===== config.mk =====
export PLATFORM = asap7
export DESIGN_NAME = div_seq_flat
export DESIGN_NICKNAME = d
export VERILOG_FILES = /design/src/rtl/div_seq_pkg.sv /design/src/rtl/div_seq_if.sv /design/src/rtl/div_seq_step.sv /design/src/rtl/div_seq.sv /design/src/flat_wrapper.sv
export SDC_FILE = /design/constraint.sdc
export NUM_CORES = 1
export LEC_CHECK = 0
export ABC_CLOCK_PERIOD_IN_PS = 540
export BUFFER_PORTS_ARGS = -buffer_cell BUFx2_ASAP7_75t_R
export CAP_MARGIN = 20
export CORE_ASPECT_RATIO = 2
export CORE_UTILIZATION = 60
export CORNER = TC
export DETAILED_ROUTE_END_ITERATION = 12
export GPL_TIMING_DRIVEN = 0
export PLACE_DENSITY = 0.82
export SYNTH_ARGS = -nofsm -noshare
export SYNTH_HDL_FRONTEND = slang
export SYNTH_SLANG_ARGS = --single-unit

===== constraint.sdc =====
# times in ps, capacitances in fF
create_clock -name clk_i -period 540 [get_ports clk_i]
set_input_delay 108 -clock clk_i [delete_from_list [all_inputs] [get_ports clk_i]]
set_output_delay 108 -clock clk_i [all_outputs]
set_load 5 [all_outputs]

===== src/rtl/div_seq_pkg.sv =====
// Shared types and constants for the sequential restoring divider.
package div_pkg;

   typedef enum logic [1:0] {S_IDLE, S_CALC, S_FIX, S_DONE} div_state_t;

   localparam int DIV_WIDTH_DEFAULT = 16;

   // Step counter width; must hold WIDTH-1.
   function automatic int cnt_w(input int w);
      return (w < 2) ? 1 : $clog2(w);
   endfunction

endpackage


===== src/rtl/div_seq_if.sv =====
// Start/done handshake and result bus of the divider; slave side is the divider.
interface div_seq_if #(parameter int WIDTH = div_pkg::DIV_WIDTH_DEFAULT);

   logic             start_i;
   logic             signed_i;
   logic [WIDTH-1:0] dividend_i;
   logic [WIDTH-1:0] divisor_i;
   logic             busy_o;
   logic             done_o;
   logic [WIDTH-1:0] quotient_o;
   logic [WIDTH-1:0] remainder_o;
   logic             div_by_zero_o;

   modport master (
      output start_i, signed_i, dividend_i, divisor_i,
      input  busy_o, done_o, quotient_o, remainder_o, div_by_zero_o
   );

   modport slave (
      input  start_i, signed_i, dividend_i, divisor_i,
      output busy_o, done_o, quotient_o, remainder_o, div_by_zero_o
   );

endinterface


===== src/rtl/div_seq_step.sv =====
// One restoring-division row: trial subtract with borrow, then keep or restore.
module div_step #(
   parameter int WIDTH = 16
) (
   input  logic [WIDTH:0]   rem_i,
   input  logic [WIDTH-1:0] div_i,
   output logic [WIDTH-1:0] rem_o,
   output logic             q_o
);

   logic [WIDTH+1:0] diff;
   logic             borrow;
   logic             diff_unused;

   assign diff   = {1'b0, rem_i} - {2'b00, div_i};
   assign borrow = diff[WIDTH+1];
   assign q_o    = ~borrow;
   // Without a borrow the difference is below the divisor, so its top bit is zero.
   assign diff_unused = diff[WIDTH];
   assign rem_o  = borrow ? rem_i[WIDTH-1:0] : diff[WIDTH-1:0];

endmodule


===== src/rtl/div_seq.sv =====
// Sequential signed/unsigned restoring divider, one quotient bit per clock.
module div_seq
   import div_pkg::*;
#(
   parameter int WIDTH = DIV_WIDTH_DEFAULT
) (
   input  logic      clk_i,
   input  logic      rst_n_i,
   div_seq_if.slave  bus
);

   localparam int CW = cnt_w(WIDTH);

   div_state_t       state_q;
   logic [CW-1:0]    cnt_q;
   logic [WIDTH-1:0] rem_q, dvd_q, dvs_q;
   logic [WIDTH-1:0] quo_o_q, rem_o_q;
   logic             q_neg_q, r_neg_q, dz_q, dz_o_q, busy_q, done_q;

   logic [WIDTH-1:0] rem_d;
   logic             qbit_d;
   logic             a_neg, b_neg;
   logic [WIDTH-1:0] a_mag, b_mag;

   // MIN negates to itself, which is exactly its unsigned magnitude.
   always_comb begin
      a_neg = bus.signed_i & bus.dividend_i[WIDTH-1];
      b_neg = bus.signed_i & bus.divisor_i[WIDTH-1];
      a_mag = a_neg ? -bus.dividend_i : bus.dividend_i;
      b_mag = b_neg ? -bus.divisor_i  : bus.divisor_i;
   end

   div_step #(.WIDTH(WIDTH)) u_step (
      .rem_i ({rem_q, dvd_q[WIDTH-1]}),
      .div_i (dvs_q),
      .rem_o (rem_d),
      .q_o   (qbit_d)
   );

   always_ff @(posedge clk_i or negedge rst_n_i) begin
      if (!rst_n_i) begin
         state_q <= S_IDLE;
         cnt_q   <= '0;
         rem_q   <= '0;
         dvd_q   <= '0;
         dvs_q   <= '0;
         quo_o_q <= '0;
         rem_o_q <= '0;
         q_neg_q <= 1'b0;
         r_neg_q <= 1'b0;
         dz_q    <= 1'b0;
         dz_o_q  <= 1'b0;
         busy_q  <= 1'b0;
         done_q  <= 1'b0;
      end else begin
         done_q <= 1'b0;
         case (state_q)
            S_IDLE, S_DONE: begin
               state_q <= S_IDLE;
               busy_q  <= 1'b0;
               if (bus.start_i) begin
                  busy_q <= 1'b1;
                  cnt_q  <= CW'(WIDTH - 1);
                  if (bus.divisor_i == '0) begin
                     // Preload the zero-divisor result so FIX handles it like any other.
                     state_q <= S_FIX;
                     dz_q    <= 1'b1;
                     rem_q   <= bus.dividend_i;
                     dvd_q   <= '1;
                     dvs_q   <= '0;
                     q_neg_q <= 1'b0;
                     r_neg_q <= 1'b0;
                  end else begin
                     state_q <= S_CALC;
                     dz_q    <= 1'b0;
                     rem_q   <= '0;
                     dvd_q   <= a_mag;
                     dvs_q   <= b_mag;
                     q_neg_q <= a_neg ^ b_neg;
                     r_neg_q <= a_neg;
                  end
               end
            end
            S_CALC: begin
               rem_q <= rem_d;
               dvd_q <= {dvd_q[WIDTH-2:0], qbit_d};
               cnt_q <= cnt_q - 1'b1;
               if (cnt_q == '0) state_q <= S_FIX;
            end
            S_FIX: begin
               quo_o_q <= q_neg_q ? -dvd_q : dvd_q;
               rem_o_q <= r_neg_q ? -rem_q : rem_q;
               dz_o_q  <= dz_q;
               done_q  <= 1'b1;
               busy_q  <= 1'b0;
               state_q <= S_DONE;
            end
            default: state_q <= S_IDLE;
         endcase
      end
   end

   assign bus.busy_o        = busy_q;
   assign bus.done_o        = done_q;
   assign bus.quotient_o    = quo_o_q;
   assign bus.remainder_o   = rem_o_q;
   assign bus.div_by_zero_o = dz_o_q;

endmodule


===== src/flat_wrapper.sv =====
// flat-port wrapper written by rule: the top's interface ports become plain ports
module div_seq_flat import div_pkg::*;
#(
   parameter int WIDTH = DIV_WIDTH_DEFAULT
)
  (clk_i, rst_n_i, bus_start_i, bus_signed_i, bus_dividend_i, bus_divisor_i, bus_busy_o, bus_done_o, bus_quotient_o, bus_remainder_o, bus_div_by_zero_o);
  div_seq_if #(.WIDTH(WIDTH)) bus_i ();
  input  logic clk_i;
  input  logic rst_n_i;
  input wire logic [$bits(bus_i.start_i)-1:0] bus_start_i;
  input wire logic [$bits(bus_i.signed_i)-1:0] bus_signed_i;
  input wire logic [$bits(bus_i.dividend_i)-1:0] bus_dividend_i;
  input wire logic [$bits(bus_i.divisor_i)-1:0] bus_divisor_i;
  output wire logic [$bits(bus_i.busy_o)-1:0] bus_busy_o;
  output wire logic [$bits(bus_i.done_o)-1:0] bus_done_o;
  output wire logic [$bits(bus_i.quotient_o)-1:0] bus_quotient_o;
  output wire logic [$bits(bus_i.remainder_o)-1:0] bus_remainder_o;
  output wire logic [$bits(bus_i.div_by_zero_o)-1:0] bus_div_by_zero_o;
  assign bus_i.start_i = bus_start_i;
  assign bus_i.signed_i = bus_signed_i;
  assign bus_i.dividend_i = bus_dividend_i;
  assign bus_i.divisor_i = bus_divisor_i;
  assign bus_busy_o = bus_i.busy_o;
  assign bus_done_o = bus_i.done_o;
  assign bus_quotient_o = bus_i.quotient_o;
  assign bus_remainder_o = bus_i.remainder_o;
  assign bus_div_by_zero_o = bus_i.div_by_zero_o;
  div_seq #(.WIDTH(WIDTH)) u_core (.clk_i(clk_i), .rst_n_i(rst_n_i), .bus(bus_i));
endmodule

==> results of run 1 <==
-- registers in the layout, summed over array words and instances, names as in the netlist --
name	count
u_core.rem_q	16
u_core.bus.remainder_o	16
u_core.state_q	2
u_core.bus.quotient_o	16
u_core.bus.done_o	1
u_core.bus.div_by_zero_o	1
u_core.cnt_q	4
u_core.bus.busy_o	1
u_core.dvd_q	16
u_core.q_neg_q	1
u_core.dvs_q	16
u_core.dz_q	1
u_core.r_neg_q	1
-- metal layers --
metal  track usage, %  vias up  wire length (um)
M7                  0        -                 0
M5               6.01        0               147
M3               30.3      482              1270
M2               20.3     4012               600
M4               2.45      100               170
M6                  0        0                 0
M1                  -     2677                 -
-- cell families after synthesis --
| group | Yosys count | synth area share, % |
|---|---|---|
| XOR/XNOR | 79 | 13.2 |
| buffers and inverters | 124 | 7.30 |
| flip-flops | 92 | 36.3 |
| adder cells (fa/ha/maj) | 12 | 1.72 |
| other | 1 | 0.0455 |
| AND/OR/NAND/NOR | 189 | 18.0 |
| AO/OA/AOI/OAI | 201 | 23.5 |
-- final timing paths --
kind,end,start,cells after the start
max in group asynchronous,u_core.dvs_q[15]$_DFFE_PN0P_,rst_n_i,2
min in group clk_i,u_core.cnt_q[2]$_DFFE_PN0P_,u_core.cnt_q[2]$_DFFE_PN0P_,1
worst max-delay path,u_core.rem_q[12]$_DFFE_PN0P_,u_core.rem_q[0]$_DFFE_PN0P_,10
worst max register to register,u_core.rem_q[12]$_DFFE_PN0P_,u_core.rem_q[0]$_DFFE_PN0P_,10
worst min register to register,u_core.cnt_q[2]$_DFFE_PN0P_,u_core.cnt_q[2]$_DFFE_PN0P_,1
worst min-delay path,u_core.bus.quotient_o[5]$_DFFE_PN0P_,rst_n_i,1
-- cell usage after synthesis, drive strengths merged, types with 11 or more instances --
| cell | instances |
|---|---|
| INV | 79 |
| AO222 | 11 |
| XNOR2 | 58 |
| DFFASRHQN | 92 |
| AND3 | 48 |
| OAI21 | 31 |
| AO221 | 14 |
| AND2 | 39 |
| OR3 | 43 |
| MAJ | 11 |
| XOR2 | 21 |
| AO21 | 65 |
| NAND2 | 29 |
| OA21 | 43 |
| OA211 | 15 |
| BUF | 45 |
-- power groups by stage --
stage	Clock [mW]	Sequential [mW]	Combinational, mW
5_1_grt	0.125	0.420	1.03
3_3_place_gp	0	0.417	0.972
3_5_place_dp	0	0.419	0.989
4_1_cts	0.120	0.412	0.992
2_1_floorplan	0	0.405	0.852
6_report	0.120	0.414	0.998
-- final cells by class --
cell class | count | area (um2)
Tie cell | 92 | 4.02
Buffer | 45 | 3.50
Timing Repair Buffer | 72 | 5.99
Clock inverter | 5 | 0.408
Sequential cell | 92 | 34.9
Inverter | 79 | 3.51
Tap cell | 130 | 3.79
Fill cell | 863 | 44.9
Multi-Input combinational cell | 481 | 54.1
Clock buffer | 11 | 1.30
-- through the flow --
step                      utilization [%]  power [mW]  cells
final                                71.3        1.53   1007
after global routing                 71.3        1.57   1007
after CTS                            71.3        1.52   1007
after detailed placement             70.2        1.41    991
after global placement               69.7        1.39    989
after floorplan                         -        1.26    789
==> summary.md, run 1 <==
| Metric | Value |
|---|---|
| Min cycle time layout | 465 ps |
| Total congestion overflow | 0 |
| Leakage | 77.6 nW |
| Worst setup EP type | flop |
| Crit path cell chain | INVx1, OA211x2, OA31x2, OR4x1, AND3x1, OA211x2, BUFx4f, NOR2x2, AND3x1, OR4x1 |
| Synthesis-stage register bit count | approximately 90 |
| Clock share of power | 7.8% |
| Share of layout cells above drive strength 1 | between 30% and 40% |
| Fmax | 2150 MHz |
| Peak VDD IR | 3.87 mV |
| Io pins | 71 |
| Post-CTS Setup Bufs | 0 |
| Clock Root Buffer | BUFx4 |
| Combinational Power Share | 65.2% |
| Final setup TNS | 0 ps |
| Critical path's slowest cell | DFFASRHQNx1 |
| Worst path max stage delay | 90 ps |
| Largest net degree at the start of global routing | 48 |
| Sequential fraction of the synthesis area | between 30% and 40% |
| Number of port buffers | 70 |
| CP required | 591 ps |
| Top FF cell, synth | DFFASRHQNx1 |
| First-pass GRT wire length | between 3000 and 4000 um |
| Chip height | slightly below 20 um |
| Pwr dens | 13700 nW/um2 |
| H-tree levels | 3 |
| Overall Global Routing Usage | 12.3% |
| Drt drc | 0 |
| Mapped Avg Cell Area | 0.138 um2 |
| Starting Density | between 60% and 70% |
| # setup viols final | 0 |
| Top cell type's share of synthesized area | between 30% and 40% |
| Finished Cell Area | 112 um2 |
| WP buf/inv | 2 |
| CP arrival | roughly 520 ps |
| Dominant cells by area after synthesis | DFFASRHQNx1 36%, XNOR2x2 9.7%, AO21x1 5.9% |
| Clock Sinks | 92 |
| FP Rows | 65 |
| Final worst setup slack | 75.2 ps |
| Dominant cell type by area after synthesis | DFFASRHQNx1 |
| Critical Path Source Type | flop |
| Critical path class | flop to flop |
| Hold Crit Class | input port to async pin |
| Chip Width | roughly 11 um |
| Synth Cell Area | 96.0 um2 |
| Synth Warn # | 1 |
| Clock transition at path regs | ~29 ps |
| Async set-reset flop share out of synthesis | 100% |
| Crit share post-route | 86.1% |
| Die ar. | 218 um2 |
| CTS-repair resized insts | 0 |
| R2r setup slk | approximately 75 ps |
| P_int | 0.880 mW |
| Wire per inst | 2.17 um |
| Unique masters post-synth | 41 |
| Detailed router's first-iteration violation count | 204 |
| Most frequent cells in the layout | 106 x BUFx2, 92 x DFFASRHQNx1, 92 x TIEHIx1 |
| Final Max Tran Viols | 0 |
| Core area | 156 um2 |
| Post-Route WL | 2190 um |
| Max-cap violations | 0 |
| CP Max Fanout | 10 |
| Register share of total power | 27.0% |
| Top delay family on crit path | simple AND/OR/NAND/NOR gates |
| Total CTS buffers | 9 |
| Final Wtd Congestion | 0.587 |
| Number of global-route vias before repair | 6950 |
| DR pass1 iterations | 4 |
| Worst skew pair latency | roughly 70 ps |
| Hpwl dp | between 1500 and 2000 um |
| RSZ-0062 raised after global routing | no |
| Cells after Synth | 698 |
| Clock skew | 5.68 ps |
| Outcome | finished, final reports clean |
| Hold-fix buffers, CTS | 0 |
| Sw Ratio | 42.5% |
| Post-route ant nets | 0 |
| CTS Buffer Depth | 2 |
| Nets@finish | 909 |
| Vias post-DR | 7271 |
| Placed Area | ~110 um2 |
| Slew HR | 71.7% |
| Antenna Cells | 0 |
| CTS tree | done |
| Hold Vio Cnt, Final | 0 |
| Worst slack at placement | 16.9 ps |
| Commonest non-fill, non-tap cell in the layout | BUFx2 |
| Vias/cell | 7.22 |
| Slew @ Worst Pin | 90.6 ps |
| Area Overhead vs Synth | 16.1% |
| Net Sw Power | 0.651 mW |
| Hold WS | 28.1 ps |
(Power assumes the default switching activity.)
==> run 2, diff against run 1 <==
--- a/config.mk
+++ b/config.mk
@@ -5,15 +5,16 @@
 export SDC_FILE = /design/constraint.sdc
 export NUM_CORES = 1
 export LEC_CHECK = 0
+export ABC_AREA = 1
 export ABC_CLOCK_PERIOD_IN_PS = 540
 export BUFFER_PORTS_ARGS = -buffer_cell BUFx2_ASAP7_75t_R
 export CAP_MARGIN = 20
 export CORE_ASPECT_RATIO = 2
-export CORE_UTILIZATION = 60
+export CORE_UTILIZATION = 61
 export CORNER = TC
 export DETAILED_ROUTE_END_ITERATION = 12
 export GPL_TIMING_DRIVEN = 0
-export PLACE_DENSITY = 0.82
+export PLACE_DENSITY = 0.83
 export SYNTH_ARGS = -nofsm -noshare
 export SYNTH_HDL_FRONTEND = slang
 export SYNTH_SLANG_ARGS = --single-unit
==> run 2 against run 1 <==
Net effect:
- routed wire length up 5.1%
- worst setup slack better by 62 ps
- via count up 5.4%
- synthesized area up 13%
- critical endpoint unchanged
==> summary.md, run 2 <==
| Metric | Value |
|---|---|
| Outcome | finished, final reports clean |
| CTS Buffer Depth | 2 |
| Routed wl M3 | 1430 um |
| Sw Ratio | 49.8% |
| Overall Global Routing Usage | 12.0% |
| Async set-reset flop share out of synthesis | 100% |
| Hold Vio Cnt, Final | 0 |
| CTS tree | done |
| Most common cell in the netlist | INVx1 |
| Post-route ant nets | 0 |
| FP Rows | 69 |
| First-pass GRT wire length | 3610 um |
| Most numerous cell on the critical path | AOI21x1 |
| CTS-repair resized insts | 0 |
| Slew HR | 62.3% |
| Starting Density | between 60% and 70% |
| Detailed router's first-iteration violation count | 166 |
| RSZ-0062 raised after global routing | no |
| Synth Cell Area | 109 um2 |
| Drt drc | 0 |
| Total CTS buffers | 9 |
| Xor/xnor share of the synthesized area | between 10% and 20% |
| Synth top cells by count | 117 x INVx1, 113 x NOR2x1, 93 x AO21x1, 92 x DFFASRHQNx1, 91 x NAND2x1 |
| Final Wtd Congestion | 0.622 |
| Final setup TNS | 0 ps |
| Min cycle time layout | 403 ps |
| Top cell type's share of synthesized area | 32.0% |
| Cells after Synth | 858 |
| Slew @ Worst Pin | 121 ps |
| Die ar. | about 240 um2 |
| Hpwl dp | between 1500 and 2000 um |
| Largest net degree at the start of global routing | 42 |
| Post-CTS Setup Bufs | 0 |
| Chip height | about 21 um |
| Vias/cell | 6.53 |
| Clock share of power | 6.2% |
| Post-synthesis simple-gate area fraction | 24.9% |
| Register share of total power | between 20 and 25% |
| Commonest non-fill, non-tap cell in the layout | INVx1 |
| Unique masters post-synth | 36 |
| Chip Width | 11.5 um |
| P_int | 0.955 mW |
| Wire per inst | roughly 2.0 um |
| Main combinational cell family by area after synthesis | simple AND/OR/NAND/NOR gates |
| Post-Route WL | 2300 um |
| CP Max Fanout | 10 |
| Wl on M2 | 607 um |
| Peak VDD IR | between 4 and 5 mV |
| Dominant cells by area after synthesis | DFFASRHQNx1 32%, NOR2x1 9.1%, XOR2x2 7.9% |
| Most frequent cells in the layout | 117 x INVx1, 113 x NOR2x1, 93 x BUFx2, 93 x AO21x1 |
| CP required | about 600 ps |
| Compound-Gate Fraction of Synth Area | 22.7% |
| Clock Sinks | 92 |
| Pwr dens | between 15000 and 20000 nW/um2 |
| # setup viols final | 0 |
| WP buf/inv | 3 |
| Dominant cell type by area after synthesis | DFFASRHQNx1 |
| Nets@finish | 1069 |
| Critical path's slowest cell | DFFASRHQNx1 |
| Clock Root Buffer | BUFx4 |
| Final Max Tran Viols | 0 |
| Critical Path Source Type | flop |
| Crit share post-route | about 75% |
| Synth Warn # | 1 |
| Total congestion overflow | 0 |
| Max-cap violations | 0 |
| Fmax | 2480 MHz |
| Antenna Cells | 0 |
| Net Sw Power | 0.946 mW |
| Hold Crit Class | input port to async pin |
| Leakage | 80.6 nW |
| Clock skew | 4.69 ps |
| Number of port buffers | 70 |
| DR pass1 iterations | 4 |
| Critical path class | flop to flop |
| Clock transition at path regs | 28 ps |
| Top delay family on crit path | compound AO/OA/AOI/OAI gates |
| Combinational Power Share | ~70% |
| Worst setup EP type | flop |
| Top FF cell, synth | DFFASRHQNx1 |
| Share of layout cells above drive strength 1 | approximately 25% |
| Power Total | between 1.5 and 2 mW |
| Number of global-route vias before repair | 7294 |
| Crit path cell chain | INVx2, NOR2x1, NOR2x1, OAI21x1, OAI21x1, AOI21x1, INVx2, AOI21x1, BUFx6f, AOI21x1, AOI21x1, NAND2x1 |
| Synthesis-stage register bit count | 92 |
| Vias post-DR | 7666 |
| Core area | 175 um2 |
| Final Util | between 70% and 80% |
| H-tree levels | 3 |
| CP arrival | 452 ps |
| Adder-cell area share of the yosys netlist | 0.428% |
| Worst skew pair latency | 67 ps |
| Mapped Avg Cell Area | between 0.1 and 0.15 um2 |
| Io pins | 71 |
| Hold-fix buffers, CTS | 0 |
| Area Overhead vs Synth | 14.3% |
| M4 WL | 162 um |
| Sequential fraction of the synthesis area | 32.0% |
| Worst path max stage delay | 100 ps |
run 2: cell count changes in the layout (fill, tap and decap cells not counted), moves of 28 or more:
cell / delta
NOR2x1: +109
OA21x2: -29
INVx1: +42
OR3x1: -34
XOR2x2: +33
XNOR2x2: -39
AND3x1: -40
AOI21x1: +59
NAND2x1: +62
AO21x1: +28
run 2: per-stage QoR:
step	worst slack [ps]	std cells	hold slack (ps)	area (um2)
2_1_floorplan	177	949	55.9	113
3_3_place_gp	111	1157	60.0	122
3_5_place_dp	110	1159	60.4	123
4_1_cts	142	1174	35.5	125
5_1_grt	127	1174	34.2	125
6_report	137	1174	35.8	125
run 2: power groups by stage:
stage / combinational (mW) / clock [mW] / sequential (mW)
6_report: 1.36 / 0.117 / 0.427
5_1_grt: 1.41 / 0.122 / 0.435
4_1_cts: 1.36 / 0.117 / 0.428
3_5_place_dp: 1.35 / 0 / 0.434
3_3_place_gp: 1.34 / 0 / 0.433
2_1_floorplan: 1.18 / 0 / 0.420
run 2: cell type report:
class                      instances  area, um2
tap                              138       4.02
sequential                        92       34.9
clock inverter                     3      0.248
multi-input combinational        598       64.6
tie                               92       4.02
clock buffer                      12       1.37
buffer                            39       3.60
timing repair buffer              72       5.99
fill                            1034       50.5
inverter                         128       5.82
run 2: routing by layer:
layer | share of wire [%] | global-route usage (%)
M2 | 26 | 20.4
M3 | 62 | 31.0
M4 | 7.0 | 2.08
M5 | 4.3 | 3.94
M6 | 0 | 0
M7 | 0 | 0
run 2: logic make-up (layout without fill, tap and decap cells):
group                      count (synthesis)  after routing
xor gates and xnor gates                  76             76
and+or+nand+nor                          284            284
buffers and inverters                    167            254
AOI/OAI and AO/OA                        235            235
adders and majority gates                  3              3
DFF                                       92             92
other                                      1             92
run 2: final timing paths:
kind	from	endpoint	slack, ps	cells after the start
worst max-delay path	u_core.rem_q[0]$_DFFE_PN0P_	u_core.rem_q[12]$_DFFE_PN0P_	137	12
worst min-delay path	rst_n_i	u_core.rem_q[5]$_DFFE_PN0P_	36	1
worst max register to register	u_core.rem_q[0]$_DFFE_PN0P_	u_core.rem_q[12]$_DFFE_PN0P_	137	12
worst min register to register	u_core.dvd_q[9]$_DFFE_PN0P_	u_core.dvd_q[9]$_DFFE_PN0P_	61	1
max in group asynchronous	rst_n_i	u_core.dvd_q[12]$_DFFE_PN0P_	425	2
min in group clk_i	u_core.dvd_q[9]$_DFFE_PN0P_	u_core.dvd_q[9]$_DFFE_PN0P_	61	1
